$ cat config.mk
export PLATFORM = asap7
export DESIGN_NAME = bin_to_bcd3_flat
export DESIGN_NICKNAME = d
export VERILOG_FILES = /design/src/rtl/bin_to_bcd3_pkg.sv /design/src/rtl/bin_to_bcd3_if.sv /design/src/rtl/bin_to_bcd3_add3.sv /design/src/rtl/bin_to_bcd3.sv /design/src/flat_wrapper.sv
export SDC_FILE = /design/constraint.sdc
export NUM_CORES = 1
export LEC_CHECK = 0
export BUFFER_PORTS_ARGS = -buffer_cell BUFx3_ASAP7_75t_R
export CAP_MARGIN = 10
export CORE_MARGIN = 2
export CORE_UTILIZATION = 27
export CORNER = BC
export DETAILED_ROUTE_END_ITERATION = 8
export PLACE_DENSITY = 0.49
export RECOVER_POWER = 50
export SLEW_MARGIN = 40
export SYNTH_ARGS = -nofsm -noshare
export SYNTH_HDL_FRONTEND = slang
export SYNTH_HIERARCHICAL = 1
export SYNTH_MINIMUM_KEEP_SIZE = 0
export SYNTH_SLANG_ARGS = --single-unit
$ cat constraint.sdc
# times in ps, capacitances in fF
create_clock -name clk -period 145 [get_ports clk]
set_input_delay 7.25 -clock clk [delete_from_list [all_inputs] [get_ports clk]]
set_output_delay 7.25 -clock clk [all_outputs]
set_load 2 [all_outputs]
$ cat src/rtl/bin_to_bcd3_pkg.sv
// Shared types and constants for the bin_to_bcd3 converter.
package bin_to_bcd_pkg;

  localparam int unsigned BCD_W        = 4;
  localparam int unsigned N_DIGITS_INT = 4;
  localparam int unsigned MAX_DISPLAY  = 999;
  localparam int unsigned SCR_W        = BCD_W * N_DIGITS_INT;

  typedef enum logic [1:0] {
    ST_IDLE = 2'd0,
    ST_OP   = 2'd1,
    ST_DONE = 2'd2
  } state_t;

  // Registered conversion result as presented to the display path.
  typedef struct packed {
    logic             ovf;
    logic [BCD_W-1:0] d2;
    logic [BCD_W-1:0] d1;
    logic [BCD_W-1:0] d0;
  } bcd_result_t;

endpackage

$ cat src/rtl/bin_to_bcd3_if.sv
// Start/ready/done handshake plus result digits for bin_to_bcd3.
interface bin_to_bcd3_if #(
  parameter int unsigned WIDTH = 10
);

  logic             start;
  logic [WIDTH-1:0] bin;
  logic             ready;
  logic             done;
  logic [3:0]       bcd0;
  logic [3:0]       bcd1;
  logic [3:0]       bcd2;
  logic             ovf;

  modport master (
    output start, bin,
    input  ready, done, bcd0, bcd1, bcd2, ovf
  );

  modport slave (
    input  start, bin,
    output ready, done, bcd0, bcd1, bcd2, ovf
  );

endinterface

$ cat src/rtl/bin_to_bcd3_add3.sv
// Double-dabble nibble correction: values 5..9 get +3 before the shift.
module bcd_add3
  import bin_to_bcd_pkg::*;
(
  input  logic [BCD_W-1:0] nib_i,
  output logic [BCD_W-1:0] nib_o
);

  assign nib_o = (nib_i >= BCD_W'(5)) ? nib_i + BCD_W'(3) : nib_i;

endmodule

$ cat src/rtl/bin_to_bcd3.sv
// Sequential double-dabble binary -> 3-digit BCD converter, one bit per clock.
// Build option: define OVF_CLAMP_EN to show 999 on overflow instead of the low
// three decimal digits.
module bin_to_bcd3
  import bin_to_bcd_pkg::*;
#(
  parameter int unsigned WIDTH = 10
) (
  input  logic         clk,
  input  logic         reset,
  bin_to_bcd3_if.slave bus
);

  localparam int unsigned CNT_W = $clog2(WIDTH + 1);

  state_t             state_q, state_d;
  logic [WIDTH-1:0]   sh_q, sh_d;
  logic [SCR_W-1:0]   scr_q, scr_d, scr_adj;
  logic [CNT_W-1:0]   n_q, n_d;
  bcd_result_t        res_q, res_d;
  logic               ready_q, ready_d;
  logic               done_q, done_d;
  logic               ovf_c;

  // Per-nibble add-3 correction applied to the scratch register each step.
  for (genvar g = 0; g < N_DIGITS_INT; g++) begin : g_adj
    bcd_add3 u_add3 (
      .nib_i(scr_q[g*BCD_W +: BCD_W]),
      .nib_o(scr_adj[g*BCD_W +: BCD_W])
    );
  end

  assign ovf_c = (scr_q[SCR_W-1 -: BCD_W] != '0);

  // Next-state, datapath and registered-output logic.
  always_comb begin
    state_d = state_q;
    sh_d    = sh_q;
    scr_d   = scr_q;
    n_d     = n_q;
    res_d   = res_q;
    done_d  = 1'b0;
    unique case (state_q)
      ST_IDLE: begin
        if (bus.start) begin
          sh_d    = bus.bin;
          scr_d   = '0;
          n_d     = CNT_W'(WIDTH);
          state_d = ST_OP;
        end
      end
      ST_OP: begin
        {scr_d, sh_d} = {scr_adj, sh_q} << 1;
        n_d           = n_q - CNT_W'(1);
        if (n_q == CNT_W'(1)) begin
          state_d = ST_DONE;
        end
      end
      ST_DONE: begin
        res_d.ovf = ovf_c;
`ifdef OVF_CLAMP_EN
        if (ovf_c) begin
          res_d.d2 = BCD_W'(9);
          res_d.d1 = BCD_W'(9);
          res_d.d0 = BCD_W'(9);
        end else begin
          res_d.d2 = scr_q[2*BCD_W +: BCD_W];
          res_d.d1 = scr_q[1*BCD_W +: BCD_W];
          res_d.d0 = scr_q[0 +: BCD_W];
        end
`else
        res_d.d2 = scr_q[2*BCD_W +: BCD_W];
        res_d.d1 = scr_q[1*BCD_W +: BCD_W];
        res_d.d0 = scr_q[0 +: BCD_W];
`endif
        done_d  = 1'b1;
        state_d = ST_IDLE;
      end
      default: state_d = ST_IDLE;
    endcase
    ready_d = (state_d == ST_IDLE);
  end

  // State and datapath registers with synchronous active-low reset.
  always_ff @(posedge clk) begin
    if (!reset) begin
      state_q <= ST_IDLE;
      sh_q    <= '0;
      scr_q   <= '0;
      n_q     <= '0;
      res_q   <= '0;
      ready_q <= 1'b1;
      done_q  <= 1'b0;
    end else begin
      state_q <= state_d;
      sh_q    <= sh_d;
      scr_q   <= scr_d;
      n_q     <= n_d;
      res_q   <= res_d;
      ready_q <= ready_d;
      done_q  <= done_d;
    end
  end

  assign bus.ready = ready_q;
  assign bus.done  = done_q;
  assign bus.bcd0  = res_q.d0;
  assign bus.bcd1  = res_q.d1;
  assign bus.bcd2  = res_q.d2;
  assign bus.ovf   = res_q.ovf;

endmodule

$ cat src/flat_wrapper.sv
// flat-port wrapper written by rule: the top's interface ports become plain ports
module bin_to_bcd3_flat import bin_to_bcd_pkg::*;
#(
  parameter int unsigned WIDTH = 10
)
  (clk, reset, bus_start, bus_bin, bus_ready, bus_done, bus_bcd0, bus_bcd1, bus_bcd2, bus_ovf);
  bin_to_bcd3_if #(.WIDTH(WIDTH)) bus_i ();
  input  logic clk;
  input  logic reset;
  input wire logic [$bits(bus_i.start)-1:0] bus_start;
  input wire logic [$bits(bus_i.bin)-1:0] bus_bin;
  output wire logic [$bits(bus_i.ready)-1:0] bus_ready;
  output wire logic [$bits(bus_i.done)-1:0] bus_done;
  output wire logic [$bits(bus_i.bcd0)-1:0] bus_bcd0;
  output wire logic [$bits(bus_i.bcd1)-1:0] bus_bcd1;
  output wire logic [$bits(bus_i.bcd2)-1:0] bus_bcd2;
  output wire logic [$bits(bus_i.ovf)-1:0] bus_ovf;
  assign bus_i.start = bus_start;
  assign bus_i.bin = bus_bin;
  assign bus_ready = bus_i.ready;
  assign bus_done = bus_i.done;
  assign bus_bcd0 = bus_i.bcd0;
  assign bus_bcd1 = bus_i.bcd1;
  assign bus_bcd2 = bus_i.bcd2;
  assign bus_ovf = bus_i.ovf;
  bin_to_bcd3 #(.WIDTH(WIDTH)) u_core (.clk(clk), .reset(reset), .bus(bus_i));
endmodule
[After elaboration in Yosys (flattened, before gate mapping)]
Cells that the tools add are included.
W data, S select, Z words.
Storage, ports and cells
  logic and storage cells: 42
  RAM bits: 0
  latch bits: 0
  ROM bits: 0
  register bits: 47
  memories: 0
  output and inout bits: 15
  bits of input ports: 13
Operators by class
  bitwise operators: 0
  equality and inequality tests: 4
  add/sub/neg operators: 5
  order comparisons: 4
  multipliers: 0
  reductions and logical operators: 5
  shift-type cells: 0
  div/mod/pow operators: 0
  mux-type cells: 14
Operators by type and width (count)
  $pmux W16 S2: 1
  $pmux W10 S2: 1
  $ge A4 B3 Y1 const B: 4
  $mux W16: 1
  $mux W4: 4
  $add A4 B2 Y4 const B: 3
  $mux W10: 1
  $pmux W4 S2: 1
  $eq A4 B1 Y1 const B: 1
  $logic_not A2 Y1: 2
  $mux W2: 2
  $pmux W2 S2: 1
  $reduce_bool A4 Y1: 1
  $sub A4 B1 Y4 const B: 1
  $add A3 B2 Y3 const B: 1
  $mux W3: 1
  $eq A2 B1 Y1 const B: 1
  $eq A2 B2 Y1 const B: 1
  $ne A2 B2 Y1 const B: 1
  $reduce_and A2 Y1: 1
  $reduce_bool A2 Y1: 1
  $mux W1: 1

[Depth between registers and ports, before layout]
Gate-level depths: netlist of run 1.
  depth after elaboration: 4
  gate-level depth with buffers: 6
  gate-level depth less buffers: 6

[Modules after synthesis]
The synthesis of run 1 kept the hierarchy.
Modules (own cells, without submodules)
  bin_to_bcd3: area each 29.627 sq um, times used 1, seq. area each 13.705 sq um, cells each 223
  bcd_add3: area each 1.283 sq um, times used 4, seq. area each 0.000 sq um, cells each 13

[Worst setup path before layout of run 1]
No wires, ideal clock.
  path type: register -> register
  start: reg u_core.scr_q[12]
  end: reg u_core.scr_q[14]
  library setup time: 15.0 ps
  data required time: 130.0 ps
  cell stages (with the launch flop): 7
  path buffers: 0
  period minus slack after synthesis: 148.8 ps
  arrival time: 133.8 ps
  setup slack: -3.8 ps
  cell sequence: DFFHQNx1 -> INVx1 -> INVx1 -> OA211x2 -> NOR2x1 -> AO32x1 -> AND2x2
Between the ends
  word-level cells in the longest chain between the ends: 3
  elaborated cells between the ends (all ways): 4
  classes of those cells: add/sub (1); order compare (1); mux (2)
RTL lines
  start: declaration: line bin_to_bcd3.sv:18  | logic [SCR_W-1:0] scr_q, scr_d, scr_adj;
  start signal: assignment: line bin_to_bcd3.sv:97  | scr_q <= scr_d;
  $ge A4 B3 Y1 or $add A3 B2 Y3 (tied branches): line bin_to_bcd3_add3.sv:9  | assign nib_o = (nib_i >= BCD_W'(5)) ? nib_i + BCD_W'(3) : nib_i;
  $mux W3 (*): line bin_to_bcd3_add3.sv:9
  net u_core.scr_adj[13]: line bin_to_bcd3.sv:18
  $pmux W16 S2 (*): line bin_to_bcd3.sv:43  | unique case (state_q)
The timed path passes the listed nets; every way through them passes the cells marked *.
A chain may end at the register's enable or synchronous reset.

[Worst setup path after layout of run 1]
  start: reg u_core.scr_q[4]
  end: reg u_core.scr_q[8]
Between the ends
  word-level cells in the longest chain between the ends: 3
  elaborated cells between the ends (all ways): 4
  classes of those cells: add/sub (1); order compare (1); mux (2)
RTL lines (line)
  $add A4 B2 Y4 or $ge A4 B3 Y1 (tied branches): bin_to_bcd3_add3.sv:9
  $mux W4 (*): bin_to_bcd3_add3.sv:9
  net u_core.scr_adj[7]: bin_to_bcd3.sv:18
  $pmux W16 S2 (*): bin_to_bcd3.sv:43
Marks and branches as above.

==> results.md, run 1 <==
- Status: completed
- Initial Util: 27.8%
- VDD IR max: 0.00983 V
- FMAX: 7090 MHz
- CP max stage delay: 40 ps
- Clock buffer depth: 2
- Actual slew at the worst max-slew pin: 78.9 ps
- Pre-antenna DRT Iters: 4
- PD cells: 21900 mW/mm^2
- Syn Inst Count: 273
- GRT Util Overall: 3.83%
- Max Slew Vio Count: 0
- CTS Root Cell: BUFx4
- Die area: 234 um^2
- Routability congestion estimate: 0.506
- Number of nets in the layout: 366
- Area growth syn-to-layout: 28.2%
- Setup Skew: 2.30 ps
- CP Class: reg -> reg
- First-pass GRT wire length: 1.17 mm
- Vias in the first global route: 2557
- Detail Placement HPWL: 488 um
- Post-route minimum period: 141 ps
- Commonest non-fill, non-tap cell in the layout: BUFx3
- Syn Area/Cell: 0.126 um^2
- WL/cell: 1.63 um
- Via density: 6.04
- Lkg Pwr: 29.5 nW
- DP Area: 41.6 um^2
- Post-route setup TNS: 0 ps
- Layout cell share with drive strength beyond 1: 48.0%
- Pre-CTS WS: -0.493 ps
- Synth Cell Area: 34.5 um^2
- Die W: 15.3 um
- Cell Rows: 41
- CP top delay family: flip-flops
- Ys Warns: 37
- CTS tree: built
- Clock-pin transition on the worst setup and hold timing paths: 20 ps
- Element type at the critical path end: register
- Final Total Pwr: 968 uW
- Fin crit share: 97.3%
- Final non-filler cell area: 44.2 um^2
- Die height: 15.3 um
- Hold Crit Class: in -> reg
- Final Hold Fails: 0
- Placeable Area: 124 um^2
- Worst Path Required: 182 ps
- DRC Markers: 0
- Setup violators final: 0
- Critical Path AT: 178 ps
- Diode count: 0
- Grt ovf: 0
- Slew HR: 75.3%
- Worst Slack Setup Final: 3.91 ps
- Startpoint type of the worst setup path: register
- Crit-path max FO: 7
- RSZ-0062 raised after global routing: false
- Fillers: 622
- Setup Buffers After CTS: 0
- Max_cap viols: 0
- Worst skew pair latency: 44 ps
- Initial drt markers: 63
- Wirelength, routed: 709 um
- Num ports: 28
- Port bufs: 27
- Most used cell, CP: NOR2x1
- Largest net degree at the start of global routing: 35
- CP max-delay cell: DFFHQNx1
- Vias: 2632
- ANT nets after route: 0
- Worst path buffer plus inverter count: 1
- Mapped Nets: 286
- Worst path cell trace: INVx2 -> NOR2x1 -> NOR2x1 -> XOR2x2 -> AO32x1 -> AND2x2
- CTS Buf Count: 5
- Htree depth: 2
- Most frequent cells in the layout: 47 x BUFx3, 46 x DFFHQNx1, 41 x INVx1, 37 x BUFx2, 22 x OA211x2
- # clock sinks: 47
-- worst paths after layout --
| kind | start | depth (start not counted) | slack, ps | end |
|---|---|---|---|---|
| worst max-delay path | u_core/scr_q[4]$_SDFFE_PN0P_ | 6 | 4 | u_core/scr_q[8]$_SDFFE_PN0P_ |
| worst min-delay path | reset | 3 | 1 | u_core/bus.ovf$_SDFFE_PN0P_ |
| worst max register to register | u_core/scr_q[4]$_SDFFE_PN0P_ | 6 | 4 | u_core/scr_q[8]$_SDFFE_PN0P_ |
| worst min register to register | u_core/bus.ovf$_SDFFE_PN0P_ | 1 | 41 | u_core/bus.ovf$_SDFFE_PN0P_ |
-- per-layer routing --
layer  up-vias  wire length, um  track usage (%)  share of wire, %
M7           -                0                0                 0
M6           0                0                0                 0
M5           0               33             1.60               4.7
M4          22               43             1.38               6.1
M3          93              331             7.54                47
M2        1406              301             8.18                42
M1        1111                -                -                 -
-- tightest hold or removal path, cell delays in order --
cell and delay (ps):
BUFx3 10, INVx1 26, AOI211x1 13
-- per-stage QoR --
step                std cells  hold slack (ps)  util [%]
floorplan                 273             9.87         -
global placement          401             24.7      33.4
detailed placement        401             24.8      33.4
CTS                       436            0.246      35.7
global route              436            0.620      35.6
finish                    436             1.04      35.6
-- cell type report --
| class | count | area, um^2 | share of cell area (%) |
|---|---|---|---|
| well taps | 82 | 2.39 | 5.41 |
| clock buffers | 8 | 0.816 | 1.85 |
| repair buffers | 91 | 7.87 | 17.8 |
| flip-flops and latches | 47 | 13.7 | 31.0 |
| inverters | 56 | 2.70 | 6.10 |
| multi-input cells | 152 | 16.7 | 37.8 |
-- flip-flops by register name (all words and copies together), names as in the netlist --
register and flops:
u_core/sh_q 10, u_core/bus.done 1, u_core/state_q 2, u_core/n_q 4, u_core/bus.ready 1, u_core/bus.bcd2 4
u_core/bus.bcd0 4, u_core/bus.ovf 1, u_core/scr_q 16, u_core/bus.bcd1 4
-- report_power, final --
group	internal (mW)	switching, mW
Combinational	0.0752	0.0818
Clock	0.125	0.160
Sequential	0.512	0.0143
-- what timing repair did --
item / CTS / global route
hold buffers: 27 / 0
gates resized for setup: 0 / 1
endpoints found under the hold margin: 9 / 0
endpoints found under the setup margin: 0 / 5
No activity file was read; power rests on OpenSTA's default activity.
==> inputs of run 2 (changes only) <==
--- a/config.mk
+++ b/config.mk
@@ -13,6 +13,7 @@
 export DETAILED_ROUTE_END_ITERATION = 8
 export PLACE_DENSITY = 0.49
 export RECOVER_POWER = 50
+export SETUP_SLACK_MARGIN = 10.0
 export SLEW_MARGIN = 40
 export SYNTH_ARGS = -nofsm -noshare
 export SYNTH_HDL_FRONTEND = slang
==> results.md, run 2 (synthesized netlist as in run 1, its figures left out) <==
- Status: completed
- Crit-path max FO: 6 (-1)
- Placeable Area: 124 um^2 (unchanged)
- M3 Resource Use GR: 7.41% (-0.13 points)
- Pint: 801 uW (+12%)
- GRT Util Overall: 3.73% (-0.10 points)
- Initial drt markers: 38 (-40%)
- PD cells: 23500 mW/mm^2 (+7.5%)
- Actual slew at the worst max-slew pin: 80.8 ps (+1.92 ps)
- RSZ-0062 raised after global routing: true
- M4 Use GR: 1.05% (-0.32 points)
- Vias in the first global route: 2455 (-4.0%)
- Routability congestion estimate: 0.514 (+1.6%)
- Max Slew Vio Count: 0 (unchanged)
- Diode count: 0 (unchanged)
- Area growth syn-to-layout: 31.4%
- Largest net degree at the start of global routing: 35 (unchanged)
- Setup Skew: 2.69 ps (+0.390 ps)
- Post-route setup TNS: 0 ps (unchanged)
- Hold Crit Class: in -> reg
- # clock sinks: 47 (unchanged)
- Vias: 2652 (+0.76%)
- Htree depth: 2 (unchanged)
- Layout cell share with drive strength beyond 1: 51.4% (+3.4 points)
- Worst skew pair latency: 44 ps (about the same)
- Die W: 15.3 um (unchanged)
- Startpoint type of the worst setup path: register
- Combinational share of power: 15.5% (-0.7 points)
- CTS Root Cell: BUFx4
- Initial Util: 27.8% (unchanged)
- Top reg by flops: u_core/scr_q
- Wirelength, routed: 716 um (+0.99%)
- CP Class: reg -> reg
- CTS Buf Count: 5 (unchanged)
- Switch share: 25.0% (-1.4 points)
- Global routing's busiest layer: M2
- Num ports: 28 (unchanged)
- Setup violators final: 0 (unchanged)
- Via density: 6.08 (+0.76%)
- WL/cell: 1.64 um (+0.99%)
- Critical Path AT: 177 ps (about the same)
- Die height: 15.3 um (unchanged)
- Max_cap viols: 0 (unchanged)
- Grt ovf: 0 (unchanged)
- Worst Path Required: 182 ps (about the same)
- Number of nets in the layout: 366 (unchanged)
- Clock buffer depth: 2 (unchanged)
- Clock Power Share: 35.1% (+5.7 points)
- Slew HR: 74.7% (-0.60 points)
- CTS tree: built
- FMAX: 7110 MHz (+0.32%)
- Element type at the critical path end: register
- Register share of total power: 49.4% (-5.0 points)
- DP Area: 41.3 um^2 (-0.53%)
- Detail Placement HPWL: 487 um (about the same)
- Fin crit share: 97.0% (-0.31 points)
- Largest regs: u_core/scr_q x16, u_core/sh_q x10
- VDD IR max: 0.00926 V (-5.8%)
- Most frequent cells in the layout: 45 x DFFHQNx1, 44 x BUFx3, 36 x BUFx2, 32 x INVx1, 23 x INVx2
- Final Hold Fails: 0 (unchanged)
- Final non-filler cell area: 45.4 um^2 (+2.5%)
- DRC Markers: 0 (unchanged)
- Commonest non-fill, non-tap cell in the layout: DFFHQNx1
- Die area: 234 um^2 (unchanged)
- Total net switching power: 267 uW (+4.4%)
- Final Total Pwr: 1.07 mW (+10%)
- First-pass GRT wire length: 1.14 mm (-2.8%)
- GR Util M2: 8.49% (+0.31 points)
- Cell Rows: 41 (unchanged)
- Pre-antenna DRT Iters: 4 (unchanged)
- Clock-pin transition on the worst setup and hold timing paths: 21 ps (about the same)
- ANT nets after route: 0 (unchanged)
- Max FFs per register: 16 (unchanged)
- Port bufs: 27 (unchanged)
- Post-route minimum period: 141 ps (-0.450 ps)
- Lkg Pwr: 30.9 nW (+4.6%)
run 2: cell types whose count changed in the layout (fill, tap and decap cells not counted), moves of 2 or more:
cell,previous run,this run
INVx1,41,32
AND5x2,0,2
BUFx3,47,44
BUFx6f,7,11
AND5x1,2,0
INVx2,14,23
run 2: path summary, 6_finish.rpt:
| check | from | end | slack (ps) | cells after the start |
|---|---|---|---|---|
| max | u_core/state_q[1]$_SDFF_PN0_ | u_core/n_q[3]$_SDFFE_PN0P_ | 4 | 4 |
| min | bus_bin[7] | u_core/sh_q[7]$_SDFFE_PN0P_ | 1 | 5 |
| min reg2reg | u_core/bus.ovf$_SDFFE_PN0P_ | u_core/bus.ovf$_SDFFE_PN0P_ | 41 | 1 |
| max reg2reg | u_core/state_q[1]$_SDFF_PN0_ | u_core/n_q[3]$_SDFFE_PN0P_ | 4 | 4 |
run 2: cell type report:
class / instances / area, um^2
Clock buffer: 8 / 1.18
Fill cell: 615 / 79.0
Inverter: 56 / 2.83
Multi-Input combinational cell: 152 / 17.1
Sequential cell: 47 / 13.7
Tap cell: 82 / 2.39
Timing Repair Buffer: 91 / 8.08
run 2: what timing repair did:
action                                  in CTS  in global routing
gates resized for setup                      6                 12
hold buffers                                20                  0
hold endpoints to repair                     9                  0
setup buffers                                6                  8
cloned                                       1                  1
pin swaps                                    3                  5
endpoints found under the setup margin      31                 32
run 2: worst max-delay path, cell delays in order (launching register included):
cell and delay [ps]:
DFFHQNx2 54, BUFx6f 19, AND5x2 29, AO21x1 13
OA211x2 18
run 2: power groups by stage:
| stage | clock network, mW | registers [mW] | logic (mW) |
|---|---|---|---|
| 2_1_floorplan | 0 | 0.546 | 0.108 |
| 3_3_place_gp | 0 | 0.546 | 0.140 |
| 3_5_place_dp | 0 | 0.546 | 0.140 |
| 4_1_cts | 0.380 | 0.527 | 0.162 |
| 5_1_grt | 0.393 | 0.528 | 0.174 |
| 6_report | 0.375 | 0.527 | 0.165 |
run 2: metrics by stage:
stage                     utilization, %  worst slack (ps)  std cells  hold slack [ps]
after global routing                36.5             0.318        436            0.386
after CTS                           36.0              5.10        430            0.159
after global placement              33.2             0.657        395             25.1
after detailed placement            33.2             0.372        395             25.1
final                               36.5              4.36        436            0.963
after floorplan                        -              4.10        273             9.87
run 2: metal layers:
metal | wire length, um | up-vias
M7 | 0 | -
M6 | 0 | 0
M5 | 22 | 0
M4 | 43 | 18
M3 | 336 | 100
M2 | 314 | 1423
M1 | - | 1111
==> inputs of run 3 (changes only) <==
--- a/config.mk
+++ b/config.mk
@@ -8,10 +8,10 @@
 export BUFFER_PORTS_ARGS = -buffer_cell BUFx3_ASAP7_75t_R
 export CAP_MARGIN = 10
 export CORE_MARGIN = 2
-export CORE_UTILIZATION = 27
+export CORE_UTILIZATION = 40
 export CORNER = BC
 export DETAILED_ROUTE_END_ITERATION = 8
-export PLACE_DENSITY = 0.49
+export PLACE_DENSITY = 0.65
 export RECOVER_POWER = 50
 export SETUP_SLACK_MARGIN = 10.0
 export SLEW_MARGIN = 40
==> results.md, run 3 (synthesized netlist as in run 1, its figures left out) <==
- Status: completed
- CTS tree: built
- Via density: 6.40 (+5.2%)
- Diode count: 0 (unchanged)
- Total net switching power: 260 uW (-2.5%)
- Element type at the critical path end: register
- Clock Power Share: 34.3% (-0.8 points)
- Pint: 785 uW (-2.0%)
- CP Class: reg -> reg
- Worst skew pair latency: 43 ps (about the same)
- Fin util: 54.3% (+18 points)
- Fillers: 442 (-28%)
- Pre-antenna DRT Iters: 4 (unchanged)
- Initial Util: 41.9% (+14 points)
- Routability congestion estimate: 0.532 (+3.4%)
- Worst path buffer plus inverter count: 2 (+1)
- Worst path cell trace: BUFx3 -> OAI21x1 -> BUFx6f -> AO32x1 -> AND2x2
- Slew HR: 77.1% (+2.4 points)
- Most frequent cells in the layout: 51 x BUFx3, 46 x DFFHQNx1, 38 x BUFx2, 36 x INVx1, 22 x OA211x2
- Detail Placement HPWL: 452 um (-7.2%)
- ANT nets after route: 0 (unchanged)
- Largest regs: u_core/scr_q x16, u_core/sh_q x10
- VDD IR max: 0.00711 V (-23%)
- Combinational share of power: 15.3% (-0.2 points)
- Vias: 2701 (+1.8%)
- Initial drt markers: 91 (+140%)
- Final Hold Fails: 0 (unchanged)
- GR Util M2: 10.6% (+2.1 points)
- Max Slew Vio Count: 0 (unchanged)
- RSZ-0062 raised after global routing: true
- WL/cell: 1.59 um (-3.0%)
- Global routing's busiest layer: M2
- Layout cell share with drive strength beyond 1: 50.0% (-1.4 points)
- Post-route minimum period: 142 ps (+1.47 ps)
- Die height: 13.3 um (-13%)
- Setup violators final: 0 (unchanged)
- Largest net degree at the start of global routing: 35 (unchanged)
- Die W: 13.3 um (-13%)
- Top reg by flops: u_core/scr_q
- Hold Crit Class: in -> reg
- CP max stage delay: 51 ps (-3 ps)
- Cell Rows: 33 (-20%)
- FMAX: 7040 MHz (-1.0%)
- Register share of total power: 50.4% (+1.0 points)
- M4 Use GR: 1.64% (+0.59 points)
- CTS Buf Count: 5 (unchanged)
- Switch share: 24.9% (-0.092 points)
- Startpoint type of the worst setup path: register
- Critical Path AT: 176 ps (-2 ps)
- Grt ovf: 0 (unchanged)
- CTS Root Cell: BUFx2
- M3 Resource Use GR: 8.79% (+1.4 points)
- Num ports: 28 (unchanged)
- Clock-pin transition on the worst setup and hold timing paths: 34 ps (+13 ps)
- Port bufs: 27 (unchanged)
- Clock buffer depth: 2 (unchanged)
- Max FFs per register: 16 (unchanged)
- # clock sinks: 47 (unchanged)
- Actual slew at the worst max-slew pin: 73.3 ps (-7.54 ps)
- First-pass GRT wire length: 1.12 mm (-2.0%)
- Area growth syn-to-layout: 29.4%
- Htree depth: 2 (unchanged)
- Setup Skew: 4.89 ps (+2.21 ps)
- Wirelength, routed: 672 um (-6.1%)
- CP max-delay cell: DFFHQNx1
- Placeable Area: 82.3 um^2 (-34%)
- GRT Util Overall: 4.61% (+0.89 points)
- Worst Path Required: 178 ps (-3 ps)
- Lkg Pwr: 31.3 nW (+1.2%)
- Fin crit share: 98.0% (+1.0 points)
- CP top delay family: flip-flops
- Crit-path max FO: 17 (+11)
- Post-route setup TNS: 0 ps (unchanged)
- DRC Markers: 0 (unchanged)
- Vias in the first global route: 2495 (+1.6%)
- Die area: 177 um^2 (-25%)
- Number of nets in the layout: 368 (+0.55%)
- Commonest non-fill, non-tap cell in the layout: BUFx3
- Max_cap viols: 0 (unchanged)
- PD cells: 23400 mW/mm^2 (-0.58%)
-- run 3: power groups by stage --
stage	registers [mW]	clock network, mW	logic (mW)
finish	0.527	0.359	0.159
detailed placement	0.546	0	0.139
global route	0.529	0.376	0.168
global placement	0.546	0	0.138
CTS	0.527	0.361	0.156
floorplan	0.546	0	0.108
-- run 3: final cells by class --
type                    instances  area [um^2]  share of cell area (%)
repair buffers                 93         8.22                    18.4
clock buffers                   8         1.11                    2.48
flip-flops and latches         47         13.7                    30.7
inverters                      56         2.77                    6.20
multi-input cells             152         16.9                    37.9
well taps                      66         1.92                    4.31
-- run 3: metal layers --
metal / part of all wire [%] / up-vias / wire (um)
M6: 0 / 0 / 0
M5: 3.4 / 0 / 23
M2: 40 / 1422 / 272
M4: 8.9 / 20 / 60
M1: - / 1115 / -
M3: 47 / 144 / 315
M7: 0 / - / 0
-- run 3: metrics by stage --
step / hold WS, ps / instances / cell area, um^2 / setup slack, ps / power (mW)
final: 0.823 / 422 / 44.7 / 2.89 / 1.05
after global routing: 0.552 / 422 / 44.7 / -1.34 / 1.07
after detailed placement: 24.8 / 381 / 40.9 / -1.67 / 0.684
after CTS: 0.368 / 417 / 44.3 / 3.14 / 1.04
after floorplan: 9.87 / 273 / 34.9 / 4.10 / 0.654
after global placement: 24.6 / 381 / 40.9 / 0.690 / 0.684
-- run 3: final timing paths --
| kind | from | endpoint | slack (ps) | cells past startpoint |
|---|---|---|---|---|
| setup / recovery | u_core/state_q[1]$_SDFF_PN0_ | u_core/scr_q[10]$_SDFFE_PN0P_ | 3 | 5 |
| hold / removal | bus_bin[3] | u_core/sh_q[3]$_SDFFE_PN0P_ | 0.8 | 5 |
| setup reg to reg | u_core/state_q[1]$_SDFF_PN0_ | u_core/scr_q[10]$_SDFFE_PN0P_ | 3 | 5 |
| hold reg to reg | u_core/bus.ovf$_SDFFE_PN0P_ | u_core/bus.ovf$_SDFFE_PN0P_ | 43 | 1 |
-- run 3: tightest hold or removal path: stages --
cell     delay [ps]
BUFx2            10
BUFx3            11
BUFx2            12
OAI22x1           9
AOI21x1           7
-- run 3: what timing repair did --
item,in CTS,in global routing
gates cloned,1,0
hold buffers,19,1
endpoints found under the hold margin,9,1
setup buffers,8,4
endpoints found under the setup margin,38,41
resized for setup,4,1
pin swaps,4,11
